File: config.mk
export PLATFORM = asap7
export DESIGN_NAME = player_motion_ctrl_flat
export DESIGN_NICKNAME = d
export VERILOG_FILES = /design/src/rtl/player_motion_ctrl_pkg.sv /design/src/rtl/player_motion_ctrl_if.sv /design/src/rtl/player_motion_ctrl_axis_step.sv /design/src/rtl/player_motion_ctrl.sv /design/src/flat_wrapper.sv
export SDC_FILE = /design/constraint.sdc
export NUM_CORES = 1
export LEC_CHECK = 0
export BUFFER_PORTS_ARGS = -buffer_cell BUFx3_ASAP7_75t_R
export CORE_AREA = 1 1 17.6 17.8
export CORNER = BC
export CTS_CLUSTER_DIAMETER = 10
export DETAILED_ROUTE_END_ITERATION = 10
export DIE_AREA = 0 0 18.6 18.8
export GPL_ROUTABILITY_DRIVEN = 0
export PLACE_DENSITY_LB_ADDON = 0.05
export SLEW_MARGIN = 5
export SYNTH_ARGS = -nofsm -noshare
export SYNTH_HDL_FRONTEND = slang
export SYNTH_SLANG_ARGS = --single-unit
File: constraint.sdc
# times in ps, capacitances in fF
create_clock -name clk -period 675 [get_ports clk]
set_input_delay 101.25 -clock clk [delete_from_list [all_inputs] [get_ports clk]]
set_output_delay 101.25 -clock clk [all_outputs]
set_load 1 [all_outputs]
File: src/rtl/player_motion_ctrl_pkg.sv
// Shared types and state encodings for the player motion controller.
package motion_pkg;

  typedef logic signed [7:0] delta_t;

  typedef enum logic [1:0] {
    MS_GROUND = 2'd0,
    MS_JUMP   = 2'd1,
    MS_FALL   = 2'd2
  } motion_state_e;

  localparam logic [1:0] ST_GROUND = 2'd0;
  localparam logic [1:0] ST_JUMP   = 2'd1;
  localparam logic [1:0] ST_FALL   = 2'd2;

endpackage

File: src/rtl/player_motion_ctrl_if.sv
// Button/collision inputs and position outputs of the motion controller.
interface player_motion_ctrl_if #(
  parameter int X_W     = 11,
  parameter int Y_W     = 10,
  parameter int SHIFT_W = 12
) ();

  logic               tick;
  logic               cen_b;
  logic               up_b;
  logic               left_b;
  logic               right_b;
  logic               down_b;
  logic               col_detected;
  logic               outbounds;
  logic               game_win;
  logic [X_W-1:0]     blkpos_x_out;
  logic [Y_W-1:0]     blkpos_y_out;
  logic [SHIFT_W-1:0] x_shift;
  logic               rst_col_det;
  logic [1:0]         motion_state;

  modport master (
    output tick, cen_b, up_b, left_b, right_b, down_b,
    output col_detected, outbounds, game_win,
    input  blkpos_x_out, blkpos_y_out, x_shift, rst_col_det, motion_state
  );

  modport slave (
    input  tick, cen_b, up_b, left_b, right_b, down_b,
    input  col_detected, outbounds, game_win,
    output blkpos_x_out, blkpos_y_out, x_shift, rst_col_det, motion_state
  );

endinterface

File: src/rtl/player_motion_ctrl_axis_step.sv
// One axis: add a signed delta to an unsigned position, clamp to [lo, hi],
// and report the delta that was actually applied.
module axis_step
  import motion_pkg::*;
#(
  parameter int W = 10
) (
  input  logic [W-1:0] i_pos,
  input  delta_t       i_delta,
  input  logic [W-1:0] i_lo,
  input  logic [W-1:0] i_hi,
  output logic [W-1:0] o_pos,
  output delta_t       o_applied
);

  logic signed [W:0] w_sum;
  logic signed [W:0] w_lo;
  logic signed [W:0] w_hi;
  logic        [W:0] w_diff;

  // One extra bit holds any in-range position plus or minus 128 without wrap.
  always_comb begin
    w_sum     = $signed({1'b0, i_pos}) + $signed({{(W-7){i_delta[7]}}, i_delta});
    w_lo      = $signed({1'b0, i_lo});
    w_hi      = $signed({1'b0, i_hi});
    if (w_sum < w_lo)      o_pos = i_lo;
    else if (w_sum > w_hi) o_pos = i_hi;
    else                   o_pos = w_sum[W-1:0];
    w_diff    = {1'b0, o_pos} - {1'b0, i_pos};
    o_applied = w_diff[7:0];
  end

endmodule

File: src/rtl/player_motion_ctrl.sv
// Tick-driven GROUND/JUMP/FALL motion controller with exact collision revert.
module player_motion_ctrl
  import motion_pkg::*;
#(
  parameter int X_W         = 11,
  parameter int Y_W         = 10,
  parameter int SHIFT_W     = 12,
  parameter int MOVE_SPEED  = 6,
  parameter int GRAV        = 5,
  parameter int JUMP_TICKS  = 35,
  parameter int SPRITE      = 48,
  parameter int Y_MAX       = 864,
  parameter int SHIFT_MIN   = 10,
  parameter int SHIFT_MAX   = 3360,
  parameter int START_X     = 695,
  parameter int START_Y     = 400,
  parameter int START_SHIFT = 10
) (
  input logic                clk,
  input logic                rst,
  player_motion_ctrl_if.slave bus
);

  localparam int JC_W = $clog2(JUMP_TICKS + 1);

  localparam delta_t               D_MS   = delta_t'(MOVE_SPEED);
  localparam delta_t               D_GRAV = delta_t'(GRAV);
  localparam logic [JC_W-1:0]      JC_MAX = JC_W'(JUMP_TICKS);
  localparam logic [Y_W-1:0]       Y_LO   = '0;
  localparam logic [Y_W-1:0]       Y_HI   = Y_W'(Y_MAX - SPRITE);
  localparam logic [SHIFT_W-1:0]   SH_LO  = SHIFT_W'(SHIFT_MIN);
  localparam logic [SHIFT_W-1:0]   SH_HI  = SHIFT_W'(SHIFT_MAX - SPRITE);

  if (MOVE_SPEED + GRAV > 127) begin : g_bad_speed
    $error("MOVE_SPEED + GRAV must fit a signed 8-bit delta");
  end

  logic [Y_W-1:0]     r_y;
  logic [SHIFT_W-1:0] r_shift;
  logic [1:0]         r_state;
  logic [JC_W-1:0]    r_jc;
  delta_t             r_ldx;
  delta_t             r_ldy;
  logic               r_ack;

  delta_t             w_dx;
  delta_t             w_dy_move;
  logic [1:0]         w_state_move;
  logic [JC_W-1:0]    w_jc_move;
  logic               w_col;
  delta_t             w_dx_sel;
  delta_t             w_dy_sel;
  logic [Y_W-1:0]     w_y_next;
  logic [SHIFT_W-1:0] w_shift_next;
  delta_t             w_ldy_app;
  delta_t             w_ldx_app;

  // NOTE: every always_comb output gets a default first so no path can infer a latch.
  always_comb begin
    w_dx         = '0;
    w_dy_move    = '0;
    w_state_move = r_state;
    w_jc_move    = r_jc;
    case ({bus.right_b, bus.left_b})
      2'b10:   w_dx = D_MS;
      2'b01:   w_dx = -D_MS;
      default: w_dx = '0;
    endcase
    case (r_state)
      ST_GROUND: begin
        if (bus.up_b) begin
          w_dy_move    = -D_MS;
          w_jc_move    = r_jc - JC_W'(1);
          w_state_move = ST_JUMP;
        end else if (w_dx != '0) begin
          w_dy_move    = D_GRAV;
          w_state_move = ST_FALL;
        end
      end
      ST_JUMP: begin
        if (bus.up_b && (r_jc != '0)) begin
          w_dy_move = -D_MS;
          w_jc_move = r_jc - JC_W'(1);
        end else begin
          w_dy_move    = D_GRAV;
          w_state_move = ST_FALL;
        end
      end
      default: begin
        w_dy_move    = bus.down_b ? (D_GRAV + D_MS) : D_GRAV;
        w_state_move = ST_FALL;
      end
    endcase
  end

  // A collision feeds the negated last delta through the same adders.
  assign w_col    = bus.tick & bus.col_detected;
  assign w_dx_sel = w_col ? -r_ldx : w_dx;
  assign w_dy_sel = w_col ? -r_ldy : w_dy_move;

  axis_step #(.W(Y_W)) u_y_step (
    .i_pos     (r_y),
    .i_delta   (w_dy_sel),
    .i_lo      (Y_LO),
    .i_hi      (Y_HI),
    .o_pos     (w_y_next),
    .o_applied (w_ldy_app)
  );

  axis_step #(.W(SHIFT_W)) u_shift_step (
    .i_pos     (r_shift),
    .i_delta   (w_dx_sel),
    .i_lo      (SH_LO),
    .i_hi      (SH_HI),
    .o_pos     (w_shift_next),
    .o_applied (w_ldx_app)
  );

  // NOTE: sequential state uses non-blocking assignments so every register samples pre-edge values.
  always_ff @(posedge clk) begin
    if (rst || bus.game_win || bus.outbounds) begin
      r_y     <= Y_W'(START_Y);
      r_shift <= SHIFT_W'(START_SHIFT);
      r_state <= ST_FALL;
      r_jc    <= JC_MAX;
      r_ldx   <= '0;
      r_ldy   <= '0;
      r_ack   <= 1'b0;
    end else begin
      r_ack <= 1'b0;
      if (bus.tick) begin
        if (bus.col_detected) begin
          r_ack <= 1'b1;
          if ((r_ldx != '0) || (r_ldy != '0)) begin
            r_y     <= w_y_next;
            r_shift <= w_shift_next;
            r_ldx   <= '0;
            r_ldy   <= '0;
            // Landing only when the reverted move was downward; otherwise head bump or wall.
            if (r_ldy > 0) begin
              r_state <= ST_GROUND;
              r_jc    <= JC_MAX;
            end else begin
              r_state <= ST_FALL;
              r_jc    <= '0;
            end
          end
        end else begin
          r_y     <= w_y_next;
          r_shift <= w_shift_next;
          r_ldx   <= w_ldx_app;
          r_ldy   <= w_ldy_app;
          r_state <= w_state_move;
          r_jc    <= w_jc_move;
        end
        if (bus.cen_b) r_jc <= JC_MAX;
      end
    end
  end

  assign bus.blkpos_x_out = X_W'(START_X);
  assign bus.blkpos_y_out = r_y;
  assign bus.x_shift      = r_shift;
  assign bus.rst_col_det  = r_ack;
  assign bus.motion_state = r_state;

endmodule

File: src/flat_wrapper.sv
// flat-port wrapper written by rule: the top's interface ports become plain ports
module player_motion_ctrl_flat import motion_pkg::*;
#(
  parameter int X_W         = 11,
  parameter int Y_W         = 10,
  parameter int SHIFT_W     = 12,
  parameter int MOVE_SPEED  = 6,
  parameter int GRAV        = 5,
  parameter int JUMP_TICKS  = 35,
  parameter int SPRITE      = 48,
  parameter int Y_MAX       = 864,
  parameter int SHIFT_MIN   = 10,
  parameter int SHIFT_MAX   = 3360,
  parameter int START_X     = 695,
  parameter int START_Y     = 400,
  parameter int START_SHIFT = 10
)
  (clk, rst, bus_tick, bus_cen_b, bus_up_b, bus_left_b, bus_right_b, bus_down_b, bus_col_detected, bus_outbounds, bus_game_win, bus_blkpos_x_out, bus_blkpos_y_out, bus_x_shift, bus_rst_col_det, bus_motion_state);
  player_motion_ctrl_if #(.X_W(X_W), .Y_W(Y_W), .SHIFT_W(SHIFT_W)) bus_i ();
  input logic clk;
  input logic rst;
  input wire logic [$bits(bus_i.tick)-1:0] bus_tick;
  input wire logic [$bits(bus_i.cen_b)-1:0] bus_cen_b;
  input wire logic [$bits(bus_i.up_b)-1:0] bus_up_b;
  input wire logic [$bits(bus_i.left_b)-1:0] bus_left_b;
  input wire logic [$bits(bus_i.right_b)-1:0] bus_right_b;
  input wire logic [$bits(bus_i.down_b)-1:0] bus_down_b;
  input wire logic [$bits(bus_i.col_detected)-1:0] bus_col_detected;
  input wire logic [$bits(bus_i.outbounds)-1:0] bus_outbounds;
  input wire logic [$bits(bus_i.game_win)-1:0] bus_game_win;
  output wire logic [$bits(bus_i.blkpos_x_out)-1:0] bus_blkpos_x_out;
  output wire logic [$bits(bus_i.blkpos_y_out)-1:0] bus_blkpos_y_out;
  output wire logic [$bits(bus_i.x_shift)-1:0] bus_x_shift;
  output wire logic [$bits(bus_i.rst_col_det)-1:0] bus_rst_col_det;
  output wire logic [$bits(bus_i.motion_state)-1:0] bus_motion_state;
  assign bus_i.tick = bus_tick;
  assign bus_i.cen_b = bus_cen_b;
  assign bus_i.up_b = bus_up_b;
  assign bus_i.left_b = bus_left_b;
  assign bus_i.right_b = bus_right_b;
  assign bus_i.down_b = bus_down_b;
  assign bus_i.col_detected = bus_col_detected;
  assign bus_i.outbounds = bus_outbounds;
  assign bus_i.game_win = bus_game_win;
  assign bus_blkpos_x_out = bus_i.blkpos_x_out;
  assign bus_blkpos_y_out = bus_i.blkpos_y_out;
  assign bus_x_shift = bus_i.x_shift;
  assign bus_rst_col_det = bus_i.rst_col_det;
  assign bus_motion_state = bus_i.motion_state;
  player_motion_ctrl #(.X_W(X_W), .Y_W(Y_W), .SHIFT_W(SHIFT_W), .MOVE_SPEED(MOVE_SPEED), .GRAV(GRAV), .JUMP_TICKS(JUMP_TICKS), .SPRITE(SPRITE), .Y_MAX(Y_MAX), .SHIFT_MIN(SHIFT_MIN), .SHIFT_MAX(SHIFT_MAX), .START_X(START_X), .START_Y(START_Y), .START_SHIFT(START_SHIFT)) u_core (.clk(clk), .rst(rst), .bus(bus_i));
endmodule
==> reports/results.txt, run 1 <==
via count: 6329
HP Class: reg2reg
final design utilization: 31.55%
most numerous cell in the Yosys netlist: INVx1
Synth cell types: 49
CTS tree: done
Core ar.: 272.2 um^2
M4 routed wirelength: 97 um
setup tns final: 0 ps
Final Cycle Share: 89.74%
Vias/cell: 7.681
CTS buffer count: 5
# rows: 61
Area Growth Syn to Fin: 5.784%
Post-Route WL: 2088 um
leakage: 59.87 nW
Synth Register Bits: 47
crit path max fanout: 9
clk buf depth: 2
share of post-route cells with drive strength above 1: 40.46%
RSZ-0062 raised after global routing: false
Main synth FF type: DFFHQNx1
setup ws final: 69.23 ps
gr usage total: 7.197%
final hold violation count: 0
Area contributors post-synth: DFFHQNx1 (17%), XNOR2x2 (8.3%), AND2x2 (5.8%)
dpl hpwl: 1597 um
Final Setup Violations: 0
Post-CTS Setup Inserts: 0
synthesized area per cell: 0.1163 um^2
largest net degree at the start of global routing: 36
Synth top cells by count: INVx1 (70), AND2x2 (54), BUFx2 (49)
fin area: 85.86 um^2
Pwr per Cell Area: 4185 nW/um^2
final std cells w/o fill: 824
post-route ant nets: 0
Placed Instances: 816
starting density of the core: 29.82%
fillers: 1340
clock network fraction of total power: 22.9%
total power draw: 0.3593 mW
Crit. End Element: flop
switch share: 35.27%
Clock Skews: 4.211 ps
Num Clock Sinks: 47
hold slack: 49.04 ps
Mapped Cells: 698
Remaining DRCs: 0
number of port buffers: 35
clock slew at reported path FFs: 24 ps
dpl ws: 18.81 ps
DR WL M3: 1038 um
DRT iter0 DRCs: 162
crit path time final: 605.8 ps
CTS resizes: 0
Clock Latency Late Sink: 47 ps
Pint: 0.2325 mW
I/O pin count: 47
leading area contributor after synthesis: DFFHQNx1
Die W: 18.60 um
worst slew pin tran: 197.9 ps
layout net count: 718
Diodes inserted: 0
IR drop worst, VDD: 1211 uV
WP data required: 713 ps
H-tree depth: 2
asr flop ratio synth: 0%
vias in the first global route: 5814
router iterations before antenna repair: 4
sequential area share after synthesis: 16.89%
power share of the sequential group: 31.1%
FMAX: 1651 MHz
Root Buffer: BUFx4
Routed WL per cell: 2.534 um
synthesized cell area: 81.17 um^2
WL M2: 921 um
Switch Pwr: 0.1267 mW
Comb pwr share: 46.0%
WP data arrival: 644 ps
GRT overflow: 0
die footprint: 349.7 um^2
CP Class: in2reg
status: finished, final reports clean
placed standard-cell area: 84.52 um^2
max-slew violation count: 0
Yosys top cell area share: 16.89%
synthesis warning total: 1
# hold bufs at CTS: 0
startpoint types: input port
first-pass GRT wire length: 3170 um
Max Cap Viol: 0
headroom to the max-slew limit: 38.15%
die height: 18.80 um
## metal layers
metal / up-vias / share of wire [%] / GRT usage [%]
M3: 230 / 50 / 15.08
M2: 3629 / 44 / 17.39
M7: - / 0 / 0
M1: 2441 / - / -
M6: 0 / 0 / 0
M5: 0 / 1.4 / 1.049
M4: 29 / 4.6 / 1.267
## power by group through the flow
stage / clock, mW / sequential [mW] / combinational (mW)
after floorplan: 0 / 0.113 / 0.151
after global placement: 0 / 0.116 / 0.166
after detailed placement: 0 / 0.116 / 0.166
after CTS: 0.0847 / 0.112 / 0.166
after global routing: 0.0875 / 0.112 / 0.173
final: 0.0823 / 0.112 / 0.165
## placed cells by master (no fill, tap or decap), types with 24 or more instances in the layout
cell type,count
NOR2x1,24
OR3x1,30
OA211x2,35
DFFHQNx1,47
BUFx3,43
AND3x1,34
OA21x2,35
INVx1,70
AND2x2,54
NAND2x1,41
AO21x1,31
XNOR2x2,42
## kinds of logic (layout without fill, tap and decap cells)
family / Yosys count / in the layout / share of synthesized area [%]
compound gates: 198 / 198 / 30.29
xor+xnor: 52 / 52 / 10.33
fa+ha+maj: 19 / 19 / 3.629
buf+inv: 127 / 122 / 9.395
flops: 47 / 47 / 16.89
other cells: 2 / 11 / 0.1078
simple gates: 253 / 253 / 29.37
## worst paths after layout
| path | start | cells past startpoint | slack [ps] | to |
|---|---|---|---|---|
| min | u_core.r_jc[3] | 2 | 49 | u_core.r_jc[3] |
| max reg2reg | u_core.r_ldx[1] | 23 | 71 | u_core.r_ldx[6] |
| max | bus_right_b | 23 | 69 | u_core.r_ldx[6] |
| min reg2reg | u_core.r_jc[3] | 2 | 49 | u_core.r_jc[3] |
## critical path: stages
cell and delay (ps):
BUFx3 15, XNOR2x2 31, AO21x1 21, FAx1 28
INVx1 17, OA211x2 29, OR4x1 27, MAJx2 23
OA31x2 30, MAJx3 37, AO32x1 26, AOI221x1 22
AO211x2 35, AO31x2 22, MAJx2 19, MAJx2 20
INVx1 9, FAx1 25, MAJx2 27, MAJx2 18
XNOR2x2 25, OAI22x1 10, AND2x2 17
## sequential cells by signal, indices dropped and copies added, names as in the netlist
register	count
u_core.bus.blkpos_y_out	10
u_core.bus.motion_state	2
u_core.bus.rst_col_det	1
u_core.bus.x_shift	12
u_core.r_jc	6
u_core.r_ldx	8
u_core.r_ldy	8
## cell type report
cell class,instances,area (um^2),share of cell area (%)
flip-flops and latches,47,13.71,15.96
tie cells,11,0.4811,0.5604
clock inverters,2,0.3937,0.4585
inverters,70,3.062,3.566
well taps,122,3.558,4.143
multi-input cells,522,59.75,69.59
repair buffers,44,3.966,4.619
clock buffers,6,0.9477,1.104
Note: power is estimated with default switching activity, not from simulation.
==> inputs of run 2 (changes only) <==
Settings changed: GPL_TIMING_DRIVEN set to 0.
==> reports/results.txt, run 2 (same netlist as run 1, synthesis figures left out) <==
GRT overflow: 0
WP data arrival: 677 ps
Crit. End Element: flop
leakage: 64.54 nW
first-pass GRT wire length: 3369 um
Final Cycle Share: 94.90%
worst r2r src: u_core.r_ldx[0]
M4 routed wirelength: 101 um
Placed Instances: 864
FF-to-FF path depth: 25
dpl ws: -59.58 ps
Root Buffer: BUFx4
die footprint: 349.7 um^2
Remaining DRCs: 0
reg-to-reg slack, setup: 76 ps
fin area: 89.11 um^2
status: finished, final reports clean
number of port buffers: 35
Pwr per Cell Area: 3906 nW/um^2
Critical R2R Capture: u_core.r_ldx[6]
number of flip-flops in the largest register: 12
hold slack: 49.38 ps
Diodes inserted: 0
hold_sp: u_core.r_jc[3]
headroom to the max-slew limit: 77.40%
setup ws final: 34.43 ps
RSZ-0062 raised after global routing: false
max-slew violation count: 0
post-route ant nets: 0
largest net degree at the start of global routing: 16
vias in the first global route: 5965
crit path time final: 640.6 ps
worst slew pin tran: 72.32 ps
H-tree depth: 2
most common cell after layout, fill and taps aside: INVx1
startpoint types: input port
DR WL M3: 1127 um
Worst Hold End: u_core.r_jc[3]
Min-Delay Path Depth: 2
final std cells w/o fill: 873
# hold bufs at CTS: 0
gr usage total: 7.762%
Die W: 18.60 um
setup tns final: 0 ps
Vias/cell: 7.529
Final Setup Violations: 0
CP Class: in2reg
DRT iter0 DRCs: 174
dpl hpwl: 1765 um
most frequent cells in the layout: INVx1 (70), AND2x2 (54), BUFx2 (47), DFFHQNx1 (47), XNOR2x2 (42)
WL M2: 976 um
Area Growth Syn to Fin: 9.790%
Clock Latency Late Sink: 46 ps
router iterations before antenna repair: 4
placed standard-cell area: 88.18 um^2
Post-Route WL: 2231 um
Clock Skews: 3.594 ps
CTS tree: done
final hold violation count: 0
Num Clock Sinks: 47
crit path max fanout: 19
Routed WL per cell: 2.556 um
HP Class: reg2reg
via count: 6573
layout net count: 767
IR drop worst, VDD: 1192 uV
Max Cap Viol: 0
I/O pin count: 47
starting density of the core: 29.82%
die height: 18.80 um
CTS buffer count: 5
clk buf depth: 2
WP data required: 712 ps
# rows: 61
share of post-route cells with drive strength above 1: 44.34%
FMAX: 1561 MHz
clock slew at reported path FFs: 23 ps
Core ar.: 272.2 um^2
run 2: cell count changes in the layout (fill, tap and decap cells not counted), sizes merged:
cell	previous run	this run
BUF	50	99
INV	71	72
CKINVDC	1	0
run 2: power by group:
| group | switching, mW | internal [mW] |
|---|---|---|
| Combinational | 0.0853 | 0.0883 |
| Clock | 0.0414 | 0.0238 |
| Sequential | 0.00203 | 0.107 |
run 2: how the worst max path moves through the flow:
stage	from	end	slack (ps)	cells past startpoint
after global placement	bus_tick	u_core.r_ldx[6]	-60	27
after floorplan	bus_col_detected	u_core.r_ldx[6]	17	26
after detailed placement	bus_tick	u_core.r_ldx[6]	-60	27
after global routing	bus_tick	u_core.r_ldx[6]	21	26
after CTS	bus_tick	u_core.r_ldx[6]	5	27
final	bus_tick	u_core.r_ldx[6]	34	26
run 2: final cells by class:
type	count	area, um^2
Buffer	56	4.505
Clock buffer	6	0.6269
Clock inverter	2	0.1895
Fill cell	1382	183.0
Inverter	70	3.062
Multi-Input combinational cell	522	59.75
Sequential cell	47	13.71
Tap cell	122	3.558
Tie cell	11	0.4811
Timing Repair Buffer	37	3.237
run 2: through the flow:
step / power, mW / utilization (%)
floorplan: 0.2640 / -
global placement: 0.2862 / 32.40
detailed placement: 0.2864 / 32.40
CTS: 0.3503 / 32.73
global route: 0.3599 / 32.74
finish: 0.3480 / 32.74
run 2: repair_timing:
| item | 4_1_cts | 5_1_grt |
|---|---|---|
| pin swaps | 0 | 1 |
| setup buffers | 1 | 1 |
| endpoints found under the hold margin | 0 | 0 |
| endpoints found under the setup margin | 1 | 2 |
| gates resized for setup | 0 | 1 |
run 2: critical path: stages:
cell and delay [ps]:
BUFx3 13, NAND2x1 13, BUFx3 31, AOI21x1 11, AO21x1 22, FAx1 29
INVx1 17, OA211x2 29, OR4x1 28, MAJx2 23, OA31x2 19, BUFx6f 17
MAJx3 33, AO32x1 26, AOI221x1 23, AO211x2 36, AO31x2 23, MAJx2 19
MAJx2 21, INVx1 10, FAx1 26, MAJx2 28, MAJx2 18, XNOR2x2 25
OAI22x1 10, AND2x2 18
run 2: per-layer routing:
metal | GRT usage (%) | part of all wire [%]
M3 | 16.58 | 51
M2 | 18.61 | 44
M5 | 1.025 | 1.1
M7 | 0 | 0
M6 | 0 | 0
M4 | 1.233 | 4.5
==> inputs of run 3 (changes only) <==
--- a/config.mk
+++ b/config.mk
@@ -7,9 +7,9 @@
 export LEC_CHECK = 0
 export BUFFER_PORTS_ARGS = -buffer_cell BUFx3_ASAP7_75t_R
-export CORE_AREA = 1 1 17.6 17.8
+export CORE_AREA = 1 1 24.4 13
 export CORNER = BC
 export CTS_CLUSTER_DIAMETER = 10
 export DETAILED_ROUTE_END_ITERATION = 10
-export DIE_AREA = 0 0 18.6 18.8
+export DIE_AREA = 0 0 25.4 14
 export GPL_ROUTABILITY_DRIVEN = 0
 export GPL_TIMING_DRIVEN = 0
==> constraint.sdc (replaced) <==
# times in ps, capacitances in fF
create_clock -name clk -period 675 [get_ports clk]
set_input_delay 101.25 -clock clk [delete_from_list [all_inputs] [get_ports clk]]
set_output_delay 101.25 -clock clk [all_outputs]
set_load 5 [all_outputs]
==> reports/results.txt, run 3 (same netlist as run 1, synthesis figures left out) <==
status: finished, final reports clean
startpoint types: input port
Area Growth Syn to Fin: 10.01%
router iterations before antenna repair: 4
layout net count: 767
Clock Latency Late Sink: 40 ps
CP delay by family, top: compound AO/OA/AOI/OAI gates
via count: 7057
hold_sp: u_core.r_jc[3]
Diodes inserted: 0
switch share: 33.05%
IR drop worst, VDD: 1182 uV
number of port buffers: 35
headroom to the max-slew limit: 78.42%
Comb pwr share: 43.2%
vias in the first global route: 5716
final std cells w/o fill: 839
max-slew violation count: 0
final hold violation count: 0
clock network fraction of total power: 30.5%
Core ar.: 277.1 um^2
Min-Delay Path Depth: 2
I/O pin count: 47
Pint: 0.2792 mW
WP data required: 708 ps
slowest stage cell, crit path: AO211x2
worst slew pin tran: 69.04 ps
most frequent cells in the layout: INVx1 (70), AND2x2 (54), BUFx2 (47), DFFHQNx1 (47), XNOR2x2 (42)
Crit. End Element: flop
RSZ-0062 raised after global routing: false
clk buf depth: 2
crit path time final: 646.0 ps
Remaining DRCs: 0
# rows: 44
total power draw: 0.4172 mW
Post-Route WL: 2504 um
CTS buffer count: 5
DR WL M3: 863 um
Final Setup Violations: 0
Clock Skews: 2.656 ps
Crit path buffers/inverters: 5
share of post-route cells with drive strength above 1: 44.34%
power share of the sequential group: 26.3%
die height: 14 um
CTS tree: done
first-pass GRT wire length: 3543 um
Max Cap Viol: 0
WL M2: 1391 um
gr usage total: 8.356%
DRT iter0 DRCs: 162
most used cell, CP: MAJx2
Pwr per Cell Area: 4672 nW/um^2
Num Clock Sinks: 47
fillers: 1341
number of flip-flops in the largest register: 12
dpl hpwl: 2026 um
FMAX: 1548 MHz
CP Class: in2reg
worst r2r src: u_core.r_ldx[1]
Worst path max stage delay: 36 ps
post-route ant nets: 0
worst setup path start: bus_tick
H-tree depth: 2
WP data arrival: 679 ps
largest net degree at the start of global routing: 16
crit path max fanout: 19
WP depth: 26
M4 routed wirelength: 218 um
Final Cycle Share: 95.71%
GRT overflow: 0
leakage: 65.83 nW
Vias/cell: 8.411
FF-to-FF path depth: 25
most common cell after layout, fill and taps aside: INVx1
die footprint: 355.6 um^2
clock slew at reported path FFs: 15 ps
Root Buffer: BUFx8
Routed WL per cell: 2.985 um
Placed Instances: 830
Die W: 25.40 um
Switch Pwr: 0.1379 mW
HP Class: reg2reg
starting density of the core: 29.29%
==> run 3: cell count changes in the layout (fill, tap and decap cells not counted), sizes merged <==
cell	change
BUF	+2
INV	-2
==> run 3: power by group through the flow <==
stage                     Clock (mW)  Combinational [mW]  Sequential [mW]
after floorplan                    0               0.154            0.113
after global placement             0               0.179            0.114
after detailed placement           0               0.179            0.114
after CTS                      0.127               0.180            0.110
after global routing           0.131               0.187            0.110
final                          0.127               0.180            0.110
==> run 3: cell type report <==
type | count | area [um^2] | share of cell area (%)
tap | 88 | 2.566 | 2.874
sequential | 47 | 13.71 | 15.35
inverter | 70 | 3.062 | 3.429
timing repair buffer | 37 | 3.237 | 3.625
clock buffer | 8 | 1.983 | 2.221
multi-input combinational | 522 | 59.75 | 66.92
buffer | 56 | 4.505 | 5.046
tie | 11 | 0.4811 | 0.5389
==> run 3: stage by stage <==
step / instance area, um^2 / setup WS [ps] / hold WS (ps) / util, % / TNS [ps]
finish: 89.29 / 28.96 / 48.36 / 32.22 / 0
global route: 89.29 / 4.254 / 49.97 / 32.22 / 0
CTS: 89.26 / 0.5143 / 48.16 / 32.21 / 0
detailed placement: 87.19 / -60.56 / 47.89 / 31.46 / -123.9
global placement: 87.19 / -62.95 / 48.11 / 31.46 / -129.5
floorplan: 81.56 / 16.45 / 46.09 / - / 0
==> run 3: worst paths after layout <==
check / end / slack, ps
max: u_core.r_ldx[6] / 29
min: u_core.r_jc[3] / 48
max reg2reg: u_core.r_ldx[6] / 72
min reg2reg: u_core.r_jc[3] / 48
==> run 3: layer usage <==
metal / vias to the layer above / GRT usage (%) / share of wire (%)
M3: 436 / 11.51 / 34
M5: 0 / 0.7704 / 1.2
M1: 2538 / - / -
M4: 44 / 2.325 / 8.7
M6: 0 / 0 / 0
M2: 4039 / 26.37 / 56
M7: - / 0 / 0
==> run 3: timing repair <==
action                     4_1_cts  5_1_grt
hold buffers                     0        0
setup endpoints to repair        2        2
resized for setup                0        1
setup buffers                    1        1
hold endpoints to repair         0        0
pin swaps                        0        1
==> run 3: worst min-delay path, stage by stage, from the launching register on <==
cell and delay [ps]:
DFFHQNx1 40, OAI22x1 8, AND2x2 13
